Note: the PDK is modified. The flow below ran on ASAP7 with modified .lib files, in which the cells' delays, pin capacitances and power were randomly rescaled. The results are therefore not those of the original ASAP7. The other PDK files (.lef, .gds, wire RC) are unchanged.

$ cat src/rtl/aibcr3_dcc_intp_therm_ramp_if.sv
// rtl/aibcr3_dcc_intp_therm_ramp_if.sv - control/status bundle for the DCC interpolator thermometer ramp
interface aibcr3_dcc_intp_therm_ramp_if #(
    parameter int GRAY_W = 3
);
    localparam int THERM_W = (1 << GRAY_W) - 1;

    logic [GRAY_W-1:0]  gray;
    logic               upd_en;
    logic               hold;
    logic               iSE;
    logic               iSI;
    logic               SOOUT;
    logic [THERM_W-1:0] sp;
    logic [THERM_W-1:0] sn;
    logic               busy;
    logic               done;
    logic               therm_err;

    modport master (
        output gray, upd_en, hold, iSE, iSI,
        input  SOOUT, sp, sn, busy, done, therm_err
    );

    modport slave (
        input  gray, upd_en, hold, iSE, iSI,
        output SOOUT, sp, sn, busy, done, therm_err
    );
endinterface

$ cat src/rtl/aibcr3_dcc_intp_therm_ramp.sv
// rtl/aibcr3_dcc_intp_therm_ramp.sv - gray-to-thermometer interpolator code register with rate-limited ramp
module aibcr3_dcc_intp_therm_ramp #(
    parameter int GRAY_W   = 3,
    parameter int STEP_DIV = 4
) (
    input  logic                     CLKIN,
    input  logic                     PDb,
    aibcr3_dcc_intp_therm_ramp_if.slave bus
);
    localparam int THERM_W = (1 << GRAY_W) - 1;
    localparam int CNT_W   = (STEP_DIV > 1) ? $clog2(STEP_DIV) : 1;
    localparam logic [CNT_W-1:0] CNT_LAST = CNT_W'(STEP_DIV - 1);

    logic [GRAY_W-1:0]  tgt;
    logic [THERM_W-1:0] sp_q;
    logic [CNT_W-1:0]   cnt;
    logic               done_q;
    logic               err_q;

    logic [THERM_W-1:0] tgt_therm;
    logic [THERM_W-1:0] edge_bits;
    logic [THERM_W-1:0] sp_step;
    logic [THERM_W-1:0] sp_nxt;
    logic [CNT_W-1:0]   cnt_nxt;
    logic               done_nxt;
    logic               err_nxt;
    logic               sp_valid;
    logic               at_tgt;
    logic               step_up;

    function automatic logic [GRAY_W-1:0] gray_to_bin(input logic [GRAY_W-1:0] g);
        logic [GRAY_W-1:0] b;
        b[GRAY_W-1] = g[GRAY_W-1];
        for (int i = GRAY_W - 2; i >= 0; i--) begin
            b[i] = b[i+1] ^ g[i];
        end
        return b;
    endfunction

    // Bit i is set when its index lies below the binary level, i.e. (1<<b)-1 without overflow.
    function automatic logic [THERM_W-1:0] bin_to_therm(input logic [GRAY_W-1:0] b);
        logic [THERM_W-1:0] t;
        for (int i = 0; i < THERM_W; i++) begin
            t[i] = (i < int'(b));
        end
        return t;
    endfunction

    // Target decodes from the registered setting only, so busy never sees gray combinationally.
    assign tgt_therm = bin_to_therm(gray_to_bin(tgt));
    assign edge_bits = sp_q & ~(sp_q << 1);
    assign sp_valid  = (edge_bits[THERM_W-1:1] == '0);
    assign at_tgt    = (sp_q == tgt_therm);
    assign step_up   = |(tgt_therm & ~sp_q);
    assign sp_step   = step_up ? {sp_q[THERM_W-2:0], 1'b1} : {1'b0, sp_q[THERM_W-1:1]};

    always_comb begin
        sp_nxt   = sp_q;
        cnt_nxt  = cnt;
        done_nxt = 1'b0;
        err_nxt  = err_q;
        if (bus.iSE) begin
            sp_nxt = {sp_q[THERM_W-2:0], bus.iSI};
        end else if (!bus.hold) begin
            if (!sp_valid) begin
                sp_nxt  = tgt_therm;
                err_nxt = 1'b1;
                cnt_nxt = '0;
            end else if (at_tgt) begin
                cnt_nxt = '0;
            end else if (cnt == CNT_LAST) begin
                sp_nxt   = sp_step;
                cnt_nxt  = '0;
                done_nxt = (sp_step == tgt_therm);
            end else begin
                cnt_nxt = cnt + 1'b1;
            end
        end
    end

    always_ff @(posedge CLKIN) begin
        if (!PDb) begin
            sp_q   <= '0;
            cnt    <= '0;
            done_q <= 1'b0;
            err_q  <= 1'b0;
        end else begin
            sp_q   <= sp_nxt;
            cnt    <= cnt_nxt;
            done_q <= done_nxt;
            err_q  <= err_nxt;
        end
    end

    // A new setting captured on a step edge only steers the ramp from the following cycle.
    always_ff @(posedge CLKIN) begin
        if (!PDb) begin
            tgt <= '0;
        end else if (bus.upd_en && !bus.iSE) begin
            tgt <= bus.gray;
        end
    end

    assign bus.sp        = sp_q;
    assign bus.sn        = ~sp_q;
    assign bus.SOOUT     = sp_q[THERM_W-1];
    assign bus.busy      = !at_tgt;
    assign bus.done      = done_q;
    assign bus.therm_err = err_q;
endmodule

$ cat src/flat_wrapper.sv
// flat-port wrapper written by rule: the top's interface ports become plain ports
module aibcr3_dcc_intp_therm_ramp_flat 
#(
    parameter int GRAY_W   = 3,
    parameter int STEP_DIV = 4
)
  (CLKIN, PDb, bus_gray, bus_upd_en, bus_hold, bus_iSE, bus_iSI, bus_SOOUT, bus_sp, bus_sn, bus_busy, bus_done, bus_therm_err);
  aibcr3_dcc_intp_therm_ramp_if #(.GRAY_W(GRAY_W)) bus_i ();
  input  logic CLKIN;
  input  logic PDb;
  input wire logic [$bits(bus_i.gray)-1:0] bus_gray;
  input wire logic [$bits(bus_i.upd_en)-1:0] bus_upd_en;
  input wire logic [$bits(bus_i.hold)-1:0] bus_hold;
  input wire logic [$bits(bus_i.iSE)-1:0] bus_iSE;
  input wire logic [$bits(bus_i.iSI)-1:0] bus_iSI;
  output wire logic [$bits(bus_i.SOOUT)-1:0] bus_SOOUT;
  output wire logic [$bits(bus_i.sp)-1:0] bus_sp;
  output wire logic [$bits(bus_i.sn)-1:0] bus_sn;
  output wire logic [$bits(bus_i.busy)-1:0] bus_busy;
  output wire logic [$bits(bus_i.done)-1:0] bus_done;
  output wire logic [$bits(bus_i.therm_err)-1:0] bus_therm_err;
  assign bus_i.gray = bus_gray;
  assign bus_i.upd_en = bus_upd_en;
  assign bus_i.hold = bus_hold;
  assign bus_i.iSE = bus_iSE;
  assign bus_i.iSI = bus_iSI;
  assign bus_SOOUT = bus_i.SOOUT;
  assign bus_sp = bus_i.sp;
  assign bus_sn = bus_i.sn;
  assign bus_busy = bus_i.busy;
  assign bus_done = bus_i.done;
  assign bus_therm_err = bus_i.therm_err;
  aibcr3_dcc_intp_therm_ramp #(.GRAY_W(GRAY_W), .STEP_DIV(STEP_DIV)) u_core (.CLKIN(CLKIN), .PDb(PDb), .bus(bus_i));
endmodule
$ cat config.mk
export PLATFORM = asap7
export DESIGN_NAME = aibcr3_dcc_intp_therm_ramp_flat
export DESIGN_NICKNAME = d
export VERILOG_FILES = /design/src/rtl/aibcr3_dcc_intp_therm_ramp_if.sv /design/src/rtl/aibcr3_dcc_intp_therm_ramp.sv /design/src/flat_wrapper.sv
export SDC_FILE = /design/constraint.sdc
export NUM_CORES = 1
export LEC_CHECK = 0
export BUFFER_PORTS_ARGS = -buffer_cell BUFx4_ASAP7_75t_R
export CAP_MARGIN = 10
export CORE_MARGIN = 2.5
export CORE_UTILIZATION = 51
export CORNER = TC
export DETAILED_ROUTE_END_ITERATION = 10
export MAX_ROUTING_LAYER = M5
export PLACE_DENSITY = 0.84
export SETUP_SLACK_MARGIN = 10.0
export SLEW_MARGIN = 20
export SYNTH_ARGS = -nofsm -noshare
export SYNTH_HDL_FRONTEND = slang
export SYNTH_SLANG_ARGS = --single-unit
export TC_NLDM_LIB_FILES = /design/modified/asap7sc7p5t_AO_RVT_TT_nldm_211120.lib /design/modified/asap7sc7p5t_INVBUF_RVT_TT_nldm_220122.lib /design/modified/asap7sc7p5t_OA_RVT_TT_nldm_211120.lib /design/modified/asap7sc7p5t_SIMPLE_RVT_TT_nldm_211120.lib /design/modified/asap7sc7p5t_SEQ_RVT_TT_nldm_220123.lib
$ cat constraint.sdc
# times in ps, capacitances in fF
create_clock -name CLKIN -period 185 [get_ports CLKIN]
set_input_delay 0 -clock CLKIN [delete_from_list [all_inputs] [get_ports CLKIN]]
set_output_delay 0 -clock CLKIN [all_outputs]
set_load 2 [all_outputs]
$ cat asap7_excerpts/config.mk
# Excerpt of asap7/config.mk
# A value set with ?= is a default, which the design's own settings replace.
export DONT_USE_CELLS          = *x1p*_ASAP7* *xp*_ASAP7*
export DONT_USE_CELLS          += SDF* ICG*
export IO_PLACER_H             ?= M4
export IO_PLACER_V             ?= M5
export PLACE_DENSITY ?= 0.60
export MIN_ROUTING_LAYER       ?= M2
export MIN_CLK_ROUTING_LAYER   ?= M4
export MAX_ROUTING_LAYER       ?= M7
$ cat asap7_excerpts/tech.lef
# Excerpt of asap7/lef/asap7_tech_1x_201209.lef
LAYER M1
  TYPE ROUTING ;
  DIRECTION VERTICAL ;
  PITCH 0.036 ;
  WIDTH 0.018 ;
END M1
LAYER M2
  TYPE ROUTING ;
  DIRECTION HORIZONTAL ;
  WIDTH 0.018 ;
  PITCH 0.045 0.036 ;
END M2
LAYER M3
  TYPE ROUTING ;
  DIRECTION VERTICAL ;
  PITCH 0.036 ;
  WIDTH 0.018 ;
END M3
LAYER M4
  TYPE ROUTING ;
  DIRECTION HORIZONTAL ;
  PITCH 0.048 ;
  WIDTH 0.024 ;
END M4
LAYER M5
  TYPE ROUTING ;
  DIRECTION VERTICAL ;
  PITCH 0.048 ;
  WIDTH 0.024 ;
END M5
LAYER M6
  TYPE ROUTING ;
  DIRECTION HORIZONTAL ;
  PITCH 0.064 ;
  WIDTH 0.032 ;
END M6
LAYER M7
  TYPE ROUTING ;
  DIRECTION VERTICAL ;
  PITCH 0.064 ;
  WIDTH 0.032 ;
  TYPE ROUTING ;
  DIRECTION VERTICAL ;
END M7
# Excerpt of asap7/lef/asap7sc7p5t_28_R_1x_220121a.lef
SITE asap7sc7p5t
  CLASS CORE ;
  SIZE 0.054 BY 0.270 ;
END asap7sc7p5t
$ cat asap7_excerpts/setRC.tcl
# Excerpt of asap7/setRC.tcl
# kohm/um and fF/um, for estimates until the routed wires are extracted.
set_layer_rc -layer M2 -resistance 4.62311E-02 -capacitance 1.84542E-01
set_layer_rc -layer M3 -resistance 3.63251E-02 -capacitance 1.53955E-01
set_layer_rc -layer M4 -resistance 2.03083E-02 -capacitance 1.89434E-01
set_layer_rc -layer M5 -resistance 1.93005E-02 -capacitance 1.71593E-01
set_layer_rc -layer M6 -resistance 1.18619E-02 -capacitance 1.76146E-01
set_layer_rc -layer M7 -resistance 1.25311E-02 -capacitance 1.47030E-01
set_wire_rc -signal -resistance 3.23151E-02 -capacitance 1.73323E-01
set_wire_rc -clock -resistance 5.13971E-02 -capacitance 1.44549E-01
$ cat asap7_excerpts/modified/cells.lib
/* modified .lib: these are not the original PDK's values */
/* Excerpt of the modified library that the flow read. It holds, for a selection of cell families,
   the type with the most total area after synthesis of run 1. It also covers part of the worst
   setup path after layout of run 1. Some of that path's arcs have their delay table, with only the
   index points near the path's slews and loads. Of an arc's conditions, only those that set its
   delay on the path are kept. Further tables are examples, with their first few index points only.
   Units and nominal conditions, the same in each file, are given once. Other cells, attributes and
   tables are omitted. */
/* /design/modified/asap7sc7p5t_AO_RVT_TT_nldm_211120.lib (modified) */
library (asap7sc7p5t_AO_RVT_TT_nldm_211120) {
  delay_model : table_lookup;
  capacitive_load_unit (1,ff);
  leakage_power_unit : "1pW";
  time_unit : "1ps";
  voltage_unit : "1V";
  input_threshold_pct_fall : 50;
  input_threshold_pct_rise : 50;
  nom_voltage : 0.7;
  output_threshold_pct_fall : 50;
  output_threshold_pct_rise : 50;
  slew_lower_threshold_pct_fall : 10;
  slew_lower_threshold_pct_rise : 10;
  slew_upper_threshold_pct_fall : 90;
  slew_upper_threshold_pct_rise : 90;
  lu_table_template (delay_template_7x7_x1) {
    variable_1 : input_net_transition;
    variable_2 : total_output_net_capacitance;
  }
  power_lut_template (power_template_7x7_x1) {
    variable_1 : input_transition_time;
    variable_2 : total_output_net_capacitance;
  }
  cell (AO21x1_ASAP7_75t_R) {
    area : 0.08748;
    leakage_power () {
      value : 195.346;
    }
    pin (Y) {
      direction : output;
      function : "(A1 * A2) + (B)";
      timing () {
        related_pin : "A1";
        timing_sense : positive_unate;
        timing_type : combinational;
        cell_rise (delay_template_7x7_x1) {
          index_1 ("10, 20");
          index_2 ("1.44, 2.88");
          values ( \
            "16.786, 21.5232", \
            "18.4114, 23.1582" \
          );
        }
      }
      internal_power () {
        related_pin : "B";
        when : "(!A1 * !A2)";
        rise_power (power_template_7x7_x1) {
          index_1 ("5, 10, 20");
          index_2 ("0.72, 1.44, 2.88");
          values ( \
            "0.11219, 0.11669, 0.120374", \
            "0.107572, 0.111818, 0.115638", \
            "0.103048, 0.106626, 0.111446" \
          );
        }
      }
    }
    pin (A1) {
      direction : input;
      capacitance : 0.656109;
    }
    pin (A2) {
      direction : input;
      capacitance : 0.672624;
    }
    pin (B) {
      direction : input;
      capacitance : 0.67347;
    }
  }
  cell (AO21x2_ASAP7_75t_R) {
    area : 0.10206;
    pin (Y) {
      direction : output;
      function : "(A1 * A2) + (B)";
      timing () {
        related_pin : "B";
        timing_sense : positive_unate;
        timing_type : combinational;
        when : "(!A1 * A2)";
        cell_fall (delay_template_7x7_x1) {
          index_1 ("5, 10");
          index_2 ("1.44, 2.88, 5.76");
          values ( \
            "20.042, 22.7945, 27.3404", \
            "21.0373, 23.7888, 28.3332" \
          );
        }
      }
    }
    pin (A1) {
      direction : input;
      capacitance : 0.65648;
    }
    pin (A2) {
      direction : input;
      capacitance : 0.674724;
    }
    pin (B) {
      direction : input;
      capacitance : 0.675486;
    }
  }
  cell (AO221x2_ASAP7_75t_R) {
    area : 0.16038;
    pin (Y) {
      direction : output;
      function : "(A1 * A2) + (B1 * B2) + (C)";
      timing () {
        related_pin : "A2";
        timing_sense : positive_unate;
        timing_type : combinational;
        when : "(A1 * !B1 * !B2 * !C)";
        cell_rise (delay_template_7x7_x1) {
          index_1 ("10, 20");
          index_2 ("1.44, 2.88, 5.76");
          values ( \
            "25.6048, 28.921, 34.4054", \
            "27.3854, 30.6897, 36.1992" \
          );
        }
      }
    }
    pin (A1) {
      direction : input;
      capacitance : 0.556193;
    }
    pin (A2) {
      direction : input;
      capacitance : 0.515818;
    }
    pin (B1) {
      direction : input;
      capacitance : 0.61072;
    }
    pin (B2) {
      direction : input;
      capacitance : 0.571965;
    }
    pin (C) {
      direction : input;
      capacitance : 0.567914;
    }
  }
}
/* /design/modified/asap7sc7p5t_INVBUF_RVT_TT_nldm_220122.lib (modified) */
library (asap7sc7p5t_INVBUF_RVT_TT_nldm_211120) {
  lu_table_template (delay_template_7x7_x1) {
    variable_1 : input_net_transition;
    variable_2 : total_output_net_capacitance;
  }
  cell (BUFx6f_ASAP7_75t_R) {
    area : 0.1458;
    leakage_power () {
      value : 892.213;
    }
    pin (Y) {
      direction : output;
      function : "A";
      timing () {
        related_pin : "A";
        timing_sense : positive_unate;
        timing_type : combinational;
        cell_rise (delay_template_7x7_x1) {
          index_1 ("5, 10, 20");
          index_2 ("2.88, 5.76");
          values ( \
            "7.93201, 9.23962", \
            "8.86675, 10.1717", \
            "10.6518, 11.9514" \
          );
        }
      }
    }
    pin (A) {
      direction : input;
      capacitance : 1.51562;
    }
  }
  cell (INVx2_ASAP7_75t_R) {
    area : 0.05832;
    leakage_power () {
      value : 182.126;
    }
    pin (Y) {
      direction : output;
      function : "!A";
      timing () {
        related_pin : "A";
        timing_sense : negative_unate;
        timing_type : combinational;
        cell_rise (delay_template_7x7_x1) {
          index_1 ("5, 10, 20");
          index_2 ("1.44, 2.88, 5.76");
          values ( \
            "4.74023, 6.87276, 11.0994", \
            "6.04393, 8.1668, 12.3668", \
            "8.08161, 10.818, 15.1698" \
          );
        }
      }
    }
    pin (A) {
      direction : input;
      capacitance : 1.18088;
    }
  }
}
/* /design/modified/asap7sc7p5t_OA_RVT_TT_nldm_211120.lib (modified) */
library (asap7sc7p5t_OA_RVT_TT_nldm_211120) {
  lu_table_template (delay_template_7x7_x1) {
    variable_1 : input_net_transition;
    variable_2 : total_output_net_capacitance;
  }
  power_lut_template (power_template_7x7_x1) {
    variable_1 : input_transition_time;
    variable_2 : total_output_net_capacitance;
  }
  cell (OA211x2_ASAP7_75t_R) {
    area : 0.11664;
    leakage_power () {
      value : 329.568;
    }
    pin (Y) {
      direction : output;
      function : "(A1 * B * C) + (A2 * B * C)";
      internal_power () {
        related_pin : "C";
        when : "(!A1 * A2 * B)";
        rise_power (power_template_7x7_x1) {
          index_1 ("5, 10, 20");
          index_2 ("1.44, 2.88, 5.76");
          values ( \
            "0.246309, 0.254399, 0.264736", \
            "0.243729, 0.252002, 0.263049", \
            "0.241892, 0.24953, 0.259913" \
          );
        }
      }
    }
    pin (A1) {
      direction : input;
      capacitance : 0.492973;
    }
    pin (A2) {
      direction : input;
      capacitance : 0.522077;
    }
    pin (B) {
      direction : input;
      capacitance : 0.39775;
    }
    pin (C) {
      direction : input;
      capacitance : 0.408499;
    }
  }
  cell (OA21x2_ASAP7_75t_R) {
    area : 0.10206;
    pin (Y) {
      direction : output;
      function : "(A1 * B) + (A2 * B)";
      timing () {
        related_pin : "B";
        timing_sense : positive_unate;
        timing_type : combinational;
        when : "(A1 * !A2)";
        cell_fall (delay_template_7x7_x1) {
          index_1 ("20, 40, 80");
          index_2 ("1.44, 2.88, 5.76");
          values ( \
            "13.3845, 15.1754, 18.2791", \
            "17.0367, 18.8957, 22.0544", \
            "22.0733, 24.0741, 27.3626" \
          );
        }
      }
    }
    pin (A1) {
      direction : input;
      capacitance : 0.560231;
    }
    pin (A2) {
      direction : input;
      capacitance : 0.59074;
    }
    pin (B) {
      direction : input;
      capacitance : 0.578381;
    }
  }
}
/* /design/modified/asap7sc7p5t_SIMPLE_RVT_TT_nldm_211120.lib (modified) */
library (asap7sc7p5t_SIMPLE_RVT_TT_nldm_211120) {
  lu_table_template (delay_template_7x7_x1) {
    variable_1 : input_net_transition;
    variable_2 : total_output_net_capacitance;
  }
  cell (AND2x2_ASAP7_75t_R) {
    area : 0.08748;
    leakage_power () {
      value : 402.924;
    }
    pin (Y) {
      direction : output;
      function : "(A * B)";
    }
    pin (A) {
      direction : input;
      capacitance : 0.45916;
    }
    pin (B) {
      direction : input;
      capacitance : 0.500006;
    }
  }
  cell (AND3x4_ASAP7_75t_R) {
    area : 0.20412;
    pin (Y) {
      direction : output;
      function : "(A * B * C)";
      timing () {
        related_pin : "A";
        timing_sense : positive_unate;
        timing_type : combinational;
        cell_rise (delay_template_7x7_x1) {
          index_1 ("5, 10, 20, 40");
          index_2 ("2.88, 5.76");
          values ( \
            "17.4553, 20.3717", \
            "18.4892, 21.296", \
            "20.4848, 23.3857", \
            "24.2939, 27.1603" \
          );
        }
      }
    }
    pin (A) {
      direction : input;
      capacitance : 0.945165;
    }
    pin (B) {
      direction : input;
      capacitance : 0.905201;
    }
    pin (C) {
      direction : input;
      capacitance : 0.935551;
    }
  }
  cell (NAND2x1_ASAP7_75t_R) {
    area : 0.08748;
    leakage_power () {
      value : 167.873;
    }
    pin (Y) {
      direction : output;
      function : "(!A) + (!B)";
    }
    pin (A) {
      direction : input;
      capacitance : 1.0892;
    }
    pin (B) {
      direction : input;
      capacitance : 1.08936;
    }
  }
  cell (NAND2x2_ASAP7_75t_R) {
    area : 0.1458;
    pin (Y) {
      direction : output;
      function : "(!A) + (!B)";
      timing () {
        related_pin : "B";
        timing_sense : negative_unate;
        timing_type : combinational;
        cell_rise (delay_template_7x7_x1) {
          index_1 ("5, 10, 20");
          index_2 ("2.88, 5.76, 11.52");
          values ( \
            "10.0082, 15.12, 25.0613", \
            "11.4773, 16.5313, 26.5049", \
            "14.5506, 19.6092, 29.5394" \
          );
        }
      }
    }
    pin (A) {
      direction : input;
      capacitance : 2.11425;
    }
    pin (B) {
      direction : input;
      capacitance : 2.24347;
    }
  }
  cell (NOR2x1_ASAP7_75t_R) {
    area : 0.08748;
    leakage_power () {
      value : 226.493;
    }
    pin (Y) {
      direction : output;
      function : "(!A * !B)";
      timing () {
        related_pin : "A";
        timing_sense : negative_unate;
        timing_type : combinational;
        cell_rise (delay_template_7x7_x1) {
          index_1 ("5, 10, 20");
          index_2 ("0.72, 1.44, 2.88");
          values ( \
            "5.22283, 6.80169, 9.91205", \
            "6.06898, 7.66029, 10.7868", \
            "7.41241, 9.18313, 12.3264" \
          );
        }
      }
    }
    pin (A) {
      direction : input;
      capacitance : 1.24169;
    }
    pin (B) {
      direction : input;
      capacitance : 1.2613;
    }
  }
  cell (OR3x1_ASAP7_75t_R) {
    area : 0.08748;
    leakage_power () {
      value : 287.469;
    }
    pin (Y) {
      direction : output;
      function : "(A) + (B) + (C)";
      timing () {
        related_pin : "A";
        timing_sense : positive_unate;
        timing_type : combinational;
        cell_rise (delay_template_7x7_x1) {
          index_1 ("5, 10, 20");
          index_2 ("0.72, 1.44, 2.88");
          values ( \
            "10.2446, 12.601, 17.0791", \
            "11.5349, 13.8869, 18.372", \
            "13.7487, 16.1063, 20.5964" \
          );
        }
      }
    }
    pin (A) {
      direction : input;
      capacitance : 0.561934;
    }
    pin (B) {
      direction : input;
      capacitance : 0.525409;
    }
    pin (C) {
      direction : input;
      capacitance : 0.525681;
    }
  }
  cell (XNOR2x2_ASAP7_75t_R) {
    area : 0.16038;
    leakage_power () {
      value : 461.247;
    }
    pin (Y) {
      direction : output;
      function : "(A * B) + (!A * !B)";
      timing () {
        related_pin : "A";
        timing_sense : positive_unate;
        timing_type : combinational;
        when : "B";
        cell_rise (delay_template_7x7_x1) {
          index_1 ("5, 10, 20");
          index_2 ("1.44, 2.88, 5.76");
          values ( \
            "20.1097, 23.5035, 29.3317", \
            "21.17, 24.5633, 30.3927", \
            "23.2345, 26.6166, 32.4243" \
          );
        }
      }
    }
    pin (A) {
      direction : input;
      capacitance : 0.826757;
    }
    pin (B) {
      direction : input;
      capacitance : 0.799296;
    }
  }
}
/* /design/modified/asap7sc7p5t_SEQ_RVT_TT_nldm_220123.lib (modified) */
library (asap7sc7p5t_SEQ_RVT_TT_nldm_220123) {
  lu_table_template (delay_template_7x7) {
    variable_1 : input_net_transition;
    variable_2 : total_output_net_capacitance;
  }
  power_lut_template (passive_power_template_7x1) {
    variable_1 : input_transition_time;
  }
  cell (DFFHQNx1_ASAP7_75t_R) {
    area : 0.2916;
    leakage_power () {
      value : 595.019;
    }
    pin (QN) {
      direction : output;
      function : "IQN";
      timing () {
        related_pin : "CLK";
        timing_sense : non_unate;
        timing_type : rising_edge;
        cell_fall (delay_template_7x7) {
          index_1 ("10, 20, 40");
          index_2 ("1.44, 2.88, 5.76, 11.52");
          values ( \
            "29.8489, 34.5894, 41.6726, 53.4297", \
            "31.7145, 36.454, 43.5389, 55.3001", \
            "34.9233, 39.6618, 46.748, 58.5179" \
          );
        }
      }
    }
    pin (CLK) {
      direction : input;
      capacitance : 0.583925;
      internal_power () {
        when : "(!D * !QN)";
        fall_power (passive_power_template_7x1) {
          index_1 ("5, 10");
          values ( \
            "0.751726, 0.747231" \
          );
        }
      }
    }
    pin (D) {
      direction : input;
      capacitance : 0.687351;
    }
    ff (IQN,IQNN) {
      clocked_on : "CLK";
      next_state : "!D";
    }
  }
}
Results with the modified .lib:
[Word-level counts from Yosys, hierarchy flattened]
Index checks and enable logic that the tools add are counted.
Word-level totals
  flip-flop bits (word level): 14
  input port bits: 9
  output and inout port bits: 18
  logic and storage cells: 48
Operators by class
  add/subtract/negate cells: 1
  $lt $le $gt $ge: 7
  equal/unequal tests: 6
  multiplexer cells: 9
  bitwise operators: 11
  reductions and logical operators: 9
Operator list (number)
  2-to-1 mux 7 bit: 6
  bitwise AND 7 bit: 2
  == test 7 bit: 2
  inverter 7 bit: 2
  < comparator 3 bit, first input constant: 3
  OR reduction 7 bit: 1
  logical NOT 6 bit: 1
  < comparator 1 x 3 -> 1 bit, first input constant: 2
  < comparator 2 x 3 -> 1 bit, first input constant: 2
  2-to-1 mux 2 bit: 3
  inequality test 3 bit, second input constant: 2
  AND reduction 3 bit: 2
  OR reduction 6 bit: 1
  inverter 1 bit: 5
  adder 2 x 1 -> 2 bit, second input constant: 1
  == test 2 bit, second input constant: 1
  logical NOT 1 bit: 2
  inequality test 2 x 1 -> 1 bit, second input constant: 1
  AND reduction 2 bit: 1
  XOR 1 bit: 2
  logical AND 1 bit: 1

[Logic depth before layout (Yosys ltp)]
Gate-level depths: netlist of run 1.
  depth after elaboration: 11
  depth in mapped cells: 8
  depth with buffers taken out: 7

[Worst setup path after synthesis of run 1]
Ideal clock, no wire load.
  path type: reg-to-reg
  start: register u_core.sp_q[2], in the netlist u_core.bus.sp[2]
  end: register u_core.done_q, in the netlist u_core.bus.done
  setup time: 10.8 ps
  data arrival time: 191.0 ps
  slack: -16.8 ps
  stages on the path, launching flop included: 8
  buffers on the path: 0
  cells stage by stage: DFFHQNx1 INVx3 AO21x1 AO21x2 NAND3x2 AO21x1 XOR2x1 AND5x2
On the way
  longest elaborated chain between the ends: 5
RTL lines
  start: declaration: line aibcr3_dcc_intp_therm_ramp.sv:15  | logic [THERM_W-1:0] sp_q;
  start signal: assignment: line aibcr3_dcc_intp_therm_ramp.sv:88  | sp_q <= sp_nxt;
  inverter 7 bit, on equally long branches: line aibcr3_dcc_intp_therm_ramp.sv:54, aibcr3_dcc_intp_therm_ramp.sv:51
  bitwise AND 7 bit, on equally long branches: line aibcr3_dcc_intp_therm_ramp.sv:54, aibcr3_dcc_intp_therm_ramp.sv:51
  OR reduction 7 bit or logical NOT 6 bit (tied branches): line aibcr3_dcc_intp_therm_ramp.sv:54, aibcr3_dcc_intp_therm_ramp.sv:52
  2-to-1 mux 7 bit or inverter 1 bit (tied branches)
  == test 7 bit or OR reduction 6 bit (tied branches)
  end signal: assignment: line aibcr3_dcc_intp_therm_ramp.sv:90  | done_q <= done_nxt;
  end: declaration: line aibcr3_dcc_intp_therm_ramp.sv:17  | logic done_q;
Several ways; a longest one is shown, not always the timed one.
A chain may end at the register's enable or synchronous reset.

[Worst setup path in the final report of run 1]
  start: register u_core.tgt[1]
  end: register u_core.sp_q[4], in the netlist u_core.bus.sp[4]
On the way
  longest elaborated chain between the ends: 11
RTL lines
  start: declaration: line aibcr3_dcc_intp_therm_ramp.sv:14  | logic [GRAY_W-1:0] tgt;
  start signal: assignment: line aibcr3_dcc_intp_therm_ramp.sv:100  | tgt <= bus.gray;
  XOR 1 bit *: line aibcr3_dcc_intp_therm_ramp.sv:35  | b[i] = b[i+1] ^ g[i];
  XOR 1 bit: line aibcr3_dcc_intp_therm_ramp.sv:35
  < comparator 1 x 3 -> 1 bit, or another cell as far along: line aibcr3_dcc_intp_therm_ramp.sv:44  | t[i] = (i < int'(b));
  bitwise AND 7 bit: line aibcr3_dcc_intp_therm_ramp.sv:54  | assign step_up = |(tgt_therm & ~sp_q);
  OR reduction 7 bit: line aibcr3_dcc_intp_therm_ramp.sv:54
  2-to-1 mux 7 bit: line aibcr3_dcc_intp_therm_ramp.sv:55  | assign sp_step = step_up ? {sp_q[THERM_W-2:0], 1'b1} : {1'b0, sp_q[THERM_W-1:1]};
  2-to-1 mux 7 bit: line aibcr3_dcc_intp_therm_ramp.sv:71  | end else if (cnt == CNT_LAST) begin
  2-to-1 mux 7 bit: line aibcr3_dcc_intp_therm_ramp.sv:69  | end else if (at_tgt) begin
  2-to-1 mux 7 bit: line aibcr3_dcc_intp_therm_ramp.sv:65  | if (!sp_valid) begin
  2-to-1 mux 7 bit: line aibcr3_dcc_intp_therm_ramp.sv:64  | end else if (!bus.hold) begin
  2-to-1 mux 7 bit: line aibcr3_dcc_intp_therm_ramp.sv:62  | if (bus.iSE) begin
Every way passes the cells marked *; elsewhere a longest branch is shown, timed or not. The select of a mux whose other input is x is not followed.

[Cells and area after synthesis of run 1, for the excerpt's cell types]
Cells by type
  DFFHQNx1: number 14, area 4.082 sq um
  AO21x1: number 23, area 2.012 sq um
  OA211x2: number 13, area 1.516 sq um
  AND2x2: number 14, area 1.225 sq um
  OA21x2: number 10, area 1.021 sq um
  BUFx6f: number 5, area 0.729 sq um
  NAND2x1: number 8, area 0.700 sq um
  AO221x2: number 4, area 0.642 sq um
  AND3x4: number 2, area 0.408 sq um
  INVx2: number 7, area 0.408 sq um
  XNOR2x2: number 2, area 0.321 sq um
  NOR2x1: number 3, area 0.262 sq um
  OR3x1: number 3, area 0.262 sq um
  AO21x2: number 2, area 0.204 sq um
  NAND2x2: number 1, area 0.146 sq um
  other types (19): number 51, area 5.642 sq um
  total: number 162, area 19.581 sq um

[Cell delays on the worst setup path of the routed design of run 1]
Loads are pin plus wire capacitance. Wire resistance can move a delay away from a plain table lookup.
Launch
  path type: reg-to-reg
  launch clock arrival: 24.8 ps
Arcs
  DFFHQNx1: timing arc CLK -> QN, edge in and out rise -> fall, input wire delay 0.0 ps, slew at the input 18.9 ps, fanout 7, load 4.92 fF, cell delay 41.1 ps, arrival at the output 65.9 ps
  OA21x2: timing arc B -> Y, edge in and out fall -> fall, input wire delay 0.3 ps, slew at the input 28.8 ps, fanout 1, load 0.80 fF, cell delay 14.2 ps, arrival at the output 80.4 ps
  AO21x2: timing arc B -> Y, edge in and out fall -> fall, input wire delay 0.1 ps, slew at the input 5.4 ps, fanout 1, load 2.28 fF, cell delay 21.7 ps, arrival at the output 102.2 ps
  NAND2x2: timing arc B -> Y, edge in and out fall -> rise, input wire delay 0.1 ps, slew at the input 11.4 ps, fanout 5, load 6.18 fF, cell delay 17.3 ps, arrival at the output 119.6 ps
  AND3x4: timing arc A -> Y, edge in and out rise -> rise, input wire delay 0.7 ps, slew at the input 30.4 ps, fanout 5, load 4.62 fF, cell delay 23.8 ps, arrival at the output 144.1 ps
  AO21x1: timing arc A1 -> Y, edge in and out rise -> rise, input wire delay 1.0 ps, slew at the input 13.8 ps, fanout 2, load 2.08 fF, cell delay 19.4 ps, arrival at the output 164.5 ps
  AND3x4: timing arc A -> Y, edge in and out rise -> rise, input wire delay 0.2 ps, slew at the input 18.2 ps, fanout 4, load 3.06 fF, cell delay 20.1 ps, arrival at the output 184.8 ps
  AO221x2: timing arc A2 -> Y, edge in and out rise -> rise, input wire delay 0.7 ps, slew at the input 10.7 ps, fanout 1, load 1.77 fF, cell delay 26.4 ps, arrival at the output 211.9 ps
End of the path
  data arrival time: 212.3 ps
  data required time: 204.1 ps
  slack: -8.2 ps

Results with the modified .lib:
==> metrics.txt, run 1 <==
Worst EP arrival 212 ps; Syn-to-layout area delta 39.24%; 1st-iter DRT viols 61; TritonCTS clock tree done; largest net degree at the start of global routing 16; core footprint 36.57 um^2; Max VDD drop 0.004917 V; initial cell density of the core 53.55%; num ports 27; worst slew pin tran 38.23 ps; startpoint types flip-flop; DR WL/cell 1.934 um; htree depth 1; relative slew slack 88.05%; Ys Warns 1; clk buf depth 2; setup violation total in the final timing report 8; Slew Limit Fails 0; die area 125.4 um^2; Total Wirelength 530 um; Num CTS Buffers 3; TritonCTS sink count 14; max cap viols 0; pre-CTS WS -9.755 ps; Syn Std Cell Area 19.58 um^2; clk slew on worst S/H paths 19 ps; fin crit period 193.2 ps; Filler cells 159; hold violation total from the final report 0; drt pass-1 iters 3; P_leak 64.06 nW; outcome finished with violations; Cells after Synth 162; Horiz. Die Dim 11.20 um; insertion delay to the later sink of the worst-skew pair 25 ps; root buffer cell BUFx2; GP Congestion 0.5948; setup ws final -8.150 ps; Yosys reg bits 14; HPWL after detailed placement 435.9 um; via-per-instance ratio 6.755; Post-Syn Area per Cell 0.1209 um^2; CP Capture Type flip-flop; num rows 22; hold crit path type in -> reg; chip height 11.20 um; Power Total 0.4289 mW; share of cells above drive strength 1 62.61%; PortBufs 26; Crit Path Max Fanout 7; first-pass GRT wire length 833 um; final net count 240; drc violations 0; violated checks setup timing; skew final 2.216 ps; Worst Path Required 204 ps; Ant. Diodes 0; total track usage 6.675%; Setup CP Type reg -> reg; gr ovfl total 0; vias in the first global route 1707; post-route ant nets 0; Via Count 1851; Distinct cells, synth 34; unrepaired setup endpoints after global routing yes; Max Fclk 5177 MHz; Seq/Total Area, Yosys 20.85%; period utilization 104.4%; PwrDens 15730 nW/um^2; syn_nets 171
[through the flow]
step | hold WS [ps] | setup TNS, ps | cell area, um^2 | std cells | utilization [%]
after detailed placement | 21.54 | -38.40 | 26.00 | 260 | 71.09
after floorplan | 11.61 | -69.35 | 19.64 | 162 | -
after global placement | 21.24 | -24.83 | 26.00 | 260 | 71.09
after global routing | 2.927 | -87.52 | 27.26 | 274 | 74.56
final | 3.062 | -47.28 | 27.26 | 274 | 74.56
after CTS | 2.927 | -28.36 | 26.94 | 271 | 73.68
[per-layer routing]
metal	up-vias	share of wire (%)	track usage, %	routed length [um]
M6	0	0	-	0
M4	15	14	2.616	72
M5	0	4.0	1.353	21
M7	-	0	-	0
M2	979	31	10.05	165
M3	126	51	10.75	271
M1	731	-	-	-
[cell usage in the layout, fill, tap and decap left out, drive strengths merged]
| master | count |
|---|---|
| AND4 | 8 |
| AOI211 | 5 |
| AOI21 | 5 |
| AND3 | 12 |
| AO221 | 4 |
| NOR2 | 3 |
| OR3 | 3 |
| XOR2 | 1 |
| NAND3 | 1 |
| AO22 | 1 |
| BUF | 77 |
| XNOR2 | 2 |
| OA211 | 13 |
| AOI22 | 1 |
| AO21 | 25 |
| NAND2 | 9 |
| OR4 | 1 |
| AND5 | 2 |
| AND2 | 14 |
| AO32 | 1 |
| DFFHQN | 14 |
| OA21 | 10 |
| OAI21 | 2 |
| INV | 16 |
[sequential cells by signal, summed over array words and instances (netlist names)]
name / flops
u_core.bus.done: 1
u_core.cnt: 2
u_core.bus.sp: 7
u_core.bus.therm_err: 1
u_core.tgt: 3
[synthesized netlist by cell type, drive strengths merged]
cell,number,area [um^2]
XNOR2,2,0.3208
AOI22,1,0.1458
NAND3,1,0.2916
AO221,4,0.6415
BUF,10,1.123
DFFHQN,14,4.082
AO22,1,0.1312
OR3,3,0.2624
OA211,13,1.516
OR4,1,0.1021
NAND2,9,0.8456
AO32,1,0.1166
AOI211,5,0.8748
OAI21,2,0.2333
AND3,12,1.283
OA21,10,1.021
XOR2,1,0.1750
AND4,8,0.8894
AOI21,5,0.5832
NOR2,3,0.2624
INV,15,0.8311
AND2,14,1.225
AO21,25,2.216
AND5,2,0.4082
[final timing paths]
check | startpoint | to | slack, ps | cells after the start
max | u_core.tgt[1]$_SDFFE_PN0P_ | u_core.bus.sp[4]$_SDFFE_PN0P_ | -8 | 7
max reg2reg | u_core.tgt[1]$_SDFFE_PN0P_ | u_core.bus.sp[4]$_SDFFE_PN0P_ | -8 | 7
min reg2reg | u_core.cnt[1]$_SDFFE_PN0P_ | u_core.cnt[1]$_SDFFE_PN0P_ | 49 | 2
min | bus_iSE | u_core.bus.sp[5]$_SDFFE_PN0P_ | 3 | 3
[area by class of cell]
cell class / count / area [um^2] / share of cell area, %
clock inverter: 1 / 0.05832 / 0.2139
multi-input combinational: 123 / 13.66 / 50.11
timing repair buffer: 74 / 7.086 / 25.99
inverter: 15 / 0.8602 / 3.155
clock buffer: 3 / 0.2187 / 0.8021
sequential: 14 / 4.097 / 15.03
tap: 44 / 1.283 / 4.706
[cell families (layout without fill, tap and decap cells)]
family / Yosys count / in the layout / share of synthesized area, %
buffers and inverters: 25 / 93 / 9.978
AND/OR/NAND/NOR: 53 / 53 / 28.44
flip-flops: 14 / 14 / 20.85
XOR/XNOR: 3 / 3 / 2.532
AO/OA/AOI/OAI: 67 / 67 / 38.20
[repair_timing]
action                     4_1_cts  5_1_grt
setup endpoints to repair       11       11
hold buffers                     4        0
pin swaps                       10        9
resized for setup                2        0
hold endpoints to repair         6        0
setup buffers                    3        3
[worst max-delay path, cell delays in order (launching register included)]
cell      delay, ps
DFFHQNx1         41
OA21x2           14
AO21x2           22
NAND2x2          17
AND3x4           24
AO21x1           19
AND3x4           20
AO221x2          26
[power breakdown]
| part | total, mW | internal, mW | switching [mW] |
|---|---|---|---|
| clock | 0.0539 | 0.0154 | 0.0385 |
| sequential | 0.137 | 0.130 | 0.00677 |
| combinational | 0.238 | 0.126 | 0.112 |
| total | 0.429 | 0.271 | 0.158 |
No activity file was read; power rests on OpenSTA's default activity.
==> inputs of run 2 (changes only) <==
--- a/config.mk
+++ b/config.mk
@@ -8,11 +8,13 @@
 export BUFFER_PORTS_ARGS = -buffer_cell BUFx4_ASAP7_75t_R
 export CAP_MARGIN = 10
 export CORE_MARGIN = 2.5
-export CORE_UTILIZATION = 51
+export CORE_UTILIZATION = 58
 export CORNER = TC
+export CTS_BUF_LIST = BUFx8_ASAP7_75t_R
+export CTS_CLUSTER_SIZE = 20
 export DETAILED_ROUTE_END_ITERATION = 10
 export MAX_ROUTING_LAYER = M5
-export PLACE_DENSITY = 0.84
+export PLACE_DENSITY = 0.89
 export SETUP_SLACK_MARGIN = 10.0
 export SLEW_MARGIN = 20
 export SYNTH_ARGS = -nofsm -noshare
==> constraint.sdc (replaced) <==
# times in ps, capacitances in fF
create_clock -name CLKIN -period 216 [get_ports CLKIN]
set_input_delay 0 -clock CLKIN [delete_from_list [all_inputs] [get_ports CLKIN]]
set_output_delay 0 -clock CLKIN [all_outputs]
set_load 2 [all_outputs]
Results with the modified .lib:
==> metrics.txt, run 2 (synthesis results as in run 1) <==
Fin Setup TNS 0 ps (+47.28 ps); Max Fclk 4924 MHz (-4.9%); TritonCTS sink count 14 (unchanged); Slew Limit Fails 0 (unchanged); CP Capture Type flip-flop; critical path, cell by cell BUFx3 > AO22x1 > OR4x2 > OAI21x1 > AOI21x1 > OA211x2 > AO221x2; startpoint types flip-flop; Syn-to-layout area delta 25.91%; WHS 4.671 ps (+1.609 ps); TritonCTS clock tree done; period utilization 94.01% (-10 points); via-per-instance ratio 7.395 (+9.5%); drt pass-1 iters 3 (unchanged); hold crit path type in -> reg; PortBufs 26 (unchanged); CP peak stage delay 43 ps (+2 ps); most common cell after layout, fill and taps aside BUFx4; relative slew slack 85.81% (-2.2 points); core footprint 30.91 um^2 (-15%); hold depth 3 (unchanged); Total Wirelength 515 um (-2.8%); post-route ant nets 0 (unchanged); insertion delay to the later sink of the worst-skew pair 24 ps (about the same); Filler cells 151 (-5.0%); clk buf depth 2 (unchanged); total track usage 6.903% (+0.23 points); chip height 10.81 um (-3.4%); unrepaired setup endpoints after global routing no; max cap viols 0 (unchanged); Ant. Diodes 0 (unchanged); skew final 0.9073 ps (-1.309 ps); multi-input combinational cell area 13.56 um^2 (-0.75%); Crit Path Max Fanout 7 (unchanged); Worst Path Required 237 ps (+33 ps); Horiz. Die Dim 10.81 um (-3.4%); drc violations 0 (unchanged); 1st-iter DRT viols 33 (-46%); gr ovfl total 0 (unchanged); P_leak 54.35 nW (-15%); num rows 20 (-9.1%); clk slew on worst S/H paths 8 ps (-11 ps); Via Count 1797 (-2.9%); GP Congestion 0.5961 (+0.22%); outcome finished clean; htree depth 1 (unchanged); DR WL/cell 2.119 um (+9.6%); largest net degree at the start of global routing 16 (unchanged); sequential cell area 4.097 um^2 (unchanged); max FFs per register 7 (unchanged); fin crit period 203.1 ps (+9.920 ps); worst slew pin tran 45.40 ps (+7.173 ps); initial cell density of the core 63.35% (+9.8 points); vias in the first global route 1606 (-5.9%); final net count 213 (-11%); Setup CP Type reg -> reg; most frequent cells in the layout BUFx4, AO21x1, BUFx3; num ports 27 (unchanged); PwrDens 15100 nW/um^2 (-4.0%); reg2reg path depth 7 (unchanged); Worst path slowest cell OR4x2; Worst EP arrival 224 ps (+11 ps); HPWL after detailed placement 414.8 um (-4.8%); Max VDD drop 0.009797 V (+99%); die area 116.9 um^2 (-6.8%); share of cells above drive strength 1 57.64% (-5.0 points); first-pass GRT wire length 780 um (-6.4%); setup violation total in the final timing report 0 (-8); root buffer cell BUFx8; Num CTS Buffers 3 (unchanged); hold violation total from the final report 0 (unchanged)
## run 2: worst max-delay path: cells and delay by family (launching register included)
kind	cells	cell delay [ps]
AND/OR/NAND/NOR	1	43
flip-flops	1	37
AO/OA/AOI/OAI	5	101
buffers and inverters	1	16
## run 2: path summary, 6_finish.rpt
kind                                                    start                            end  slack, ps
worst max-delay path            u_core.bus.sp[5]$_SDFFE_PN0P_  u_core.bus.sp[2]$_SDFFE_PN0P_         13
worst min-delay path                                  bus_iSE  u_core.bus.sp[1]$_SDFFE_PN0P_          5
worst max register to register  u_core.bus.sp[5]$_SDFFE_PN0P_  u_core.bus.sp[2]$_SDFFE_PN0P_         13
worst min register to register     u_core.cnt[1]$_SDFFE_PN0P_     u_core.cnt[1]$_SDFFE_PN0P_         49
## run 2: power by group
part	total, mW	switching, mW	leakage, nW	internal, mW
Sequential	0.122	0.00925	8.22	0.113
Combinational	0.175	0.0848	44.5	0.0904
Clock	0.0748	0.0345	1.65	0.0403
## run 2: layout make-up
cell class,count,area share (%)
Sequential cell,14,16.62
Timing Repair Buffer,47,17.92
Inverter,15,3.371
Tap cell,40,4.731
Clock inverter,1,0.2365
Multi-Input combinational cell,123,55.00
Clock buffer,3,2.129
## run 2: per-layer routing
layer	global-route usage [%]	up-vias	wire (um)
M2	10.32	944	153
M6	-	0	0
M5	1.046	0	11
M4	3.221	18	94
M1	-	676	-
M3	11.06	159	256
M7	-	-	0
## run 2: metrics by stage
step / setup WS [ps] / area (um^2) / instances / utilization (%) / power (mW)
global route: 9.802 / 24.65 / 243 / 79.76 / 0.3807
finish: 12.93 / 24.65 / 243 / 79.76 / 0.3724
CTS: 12.38 / 24.47 / 241 / 79.15 / 0.3694
detailed placement: 12.12 / 23.59 / 233 / 76.32 / 0.2951
global placement: 14.69 / 23.59 / 233 / 76.32 / 0.2934
floorplan: 14.19 / 19.58 / 162 / - / 0.2612
## run 2: what timing repair did
action                                 CTS  global route
setup buffers                            0             2
setup endpoints to repair                0             5
gates resized for setup                  0             2
endpoints found under the hold margin    5             0
hold buffers                             4             0
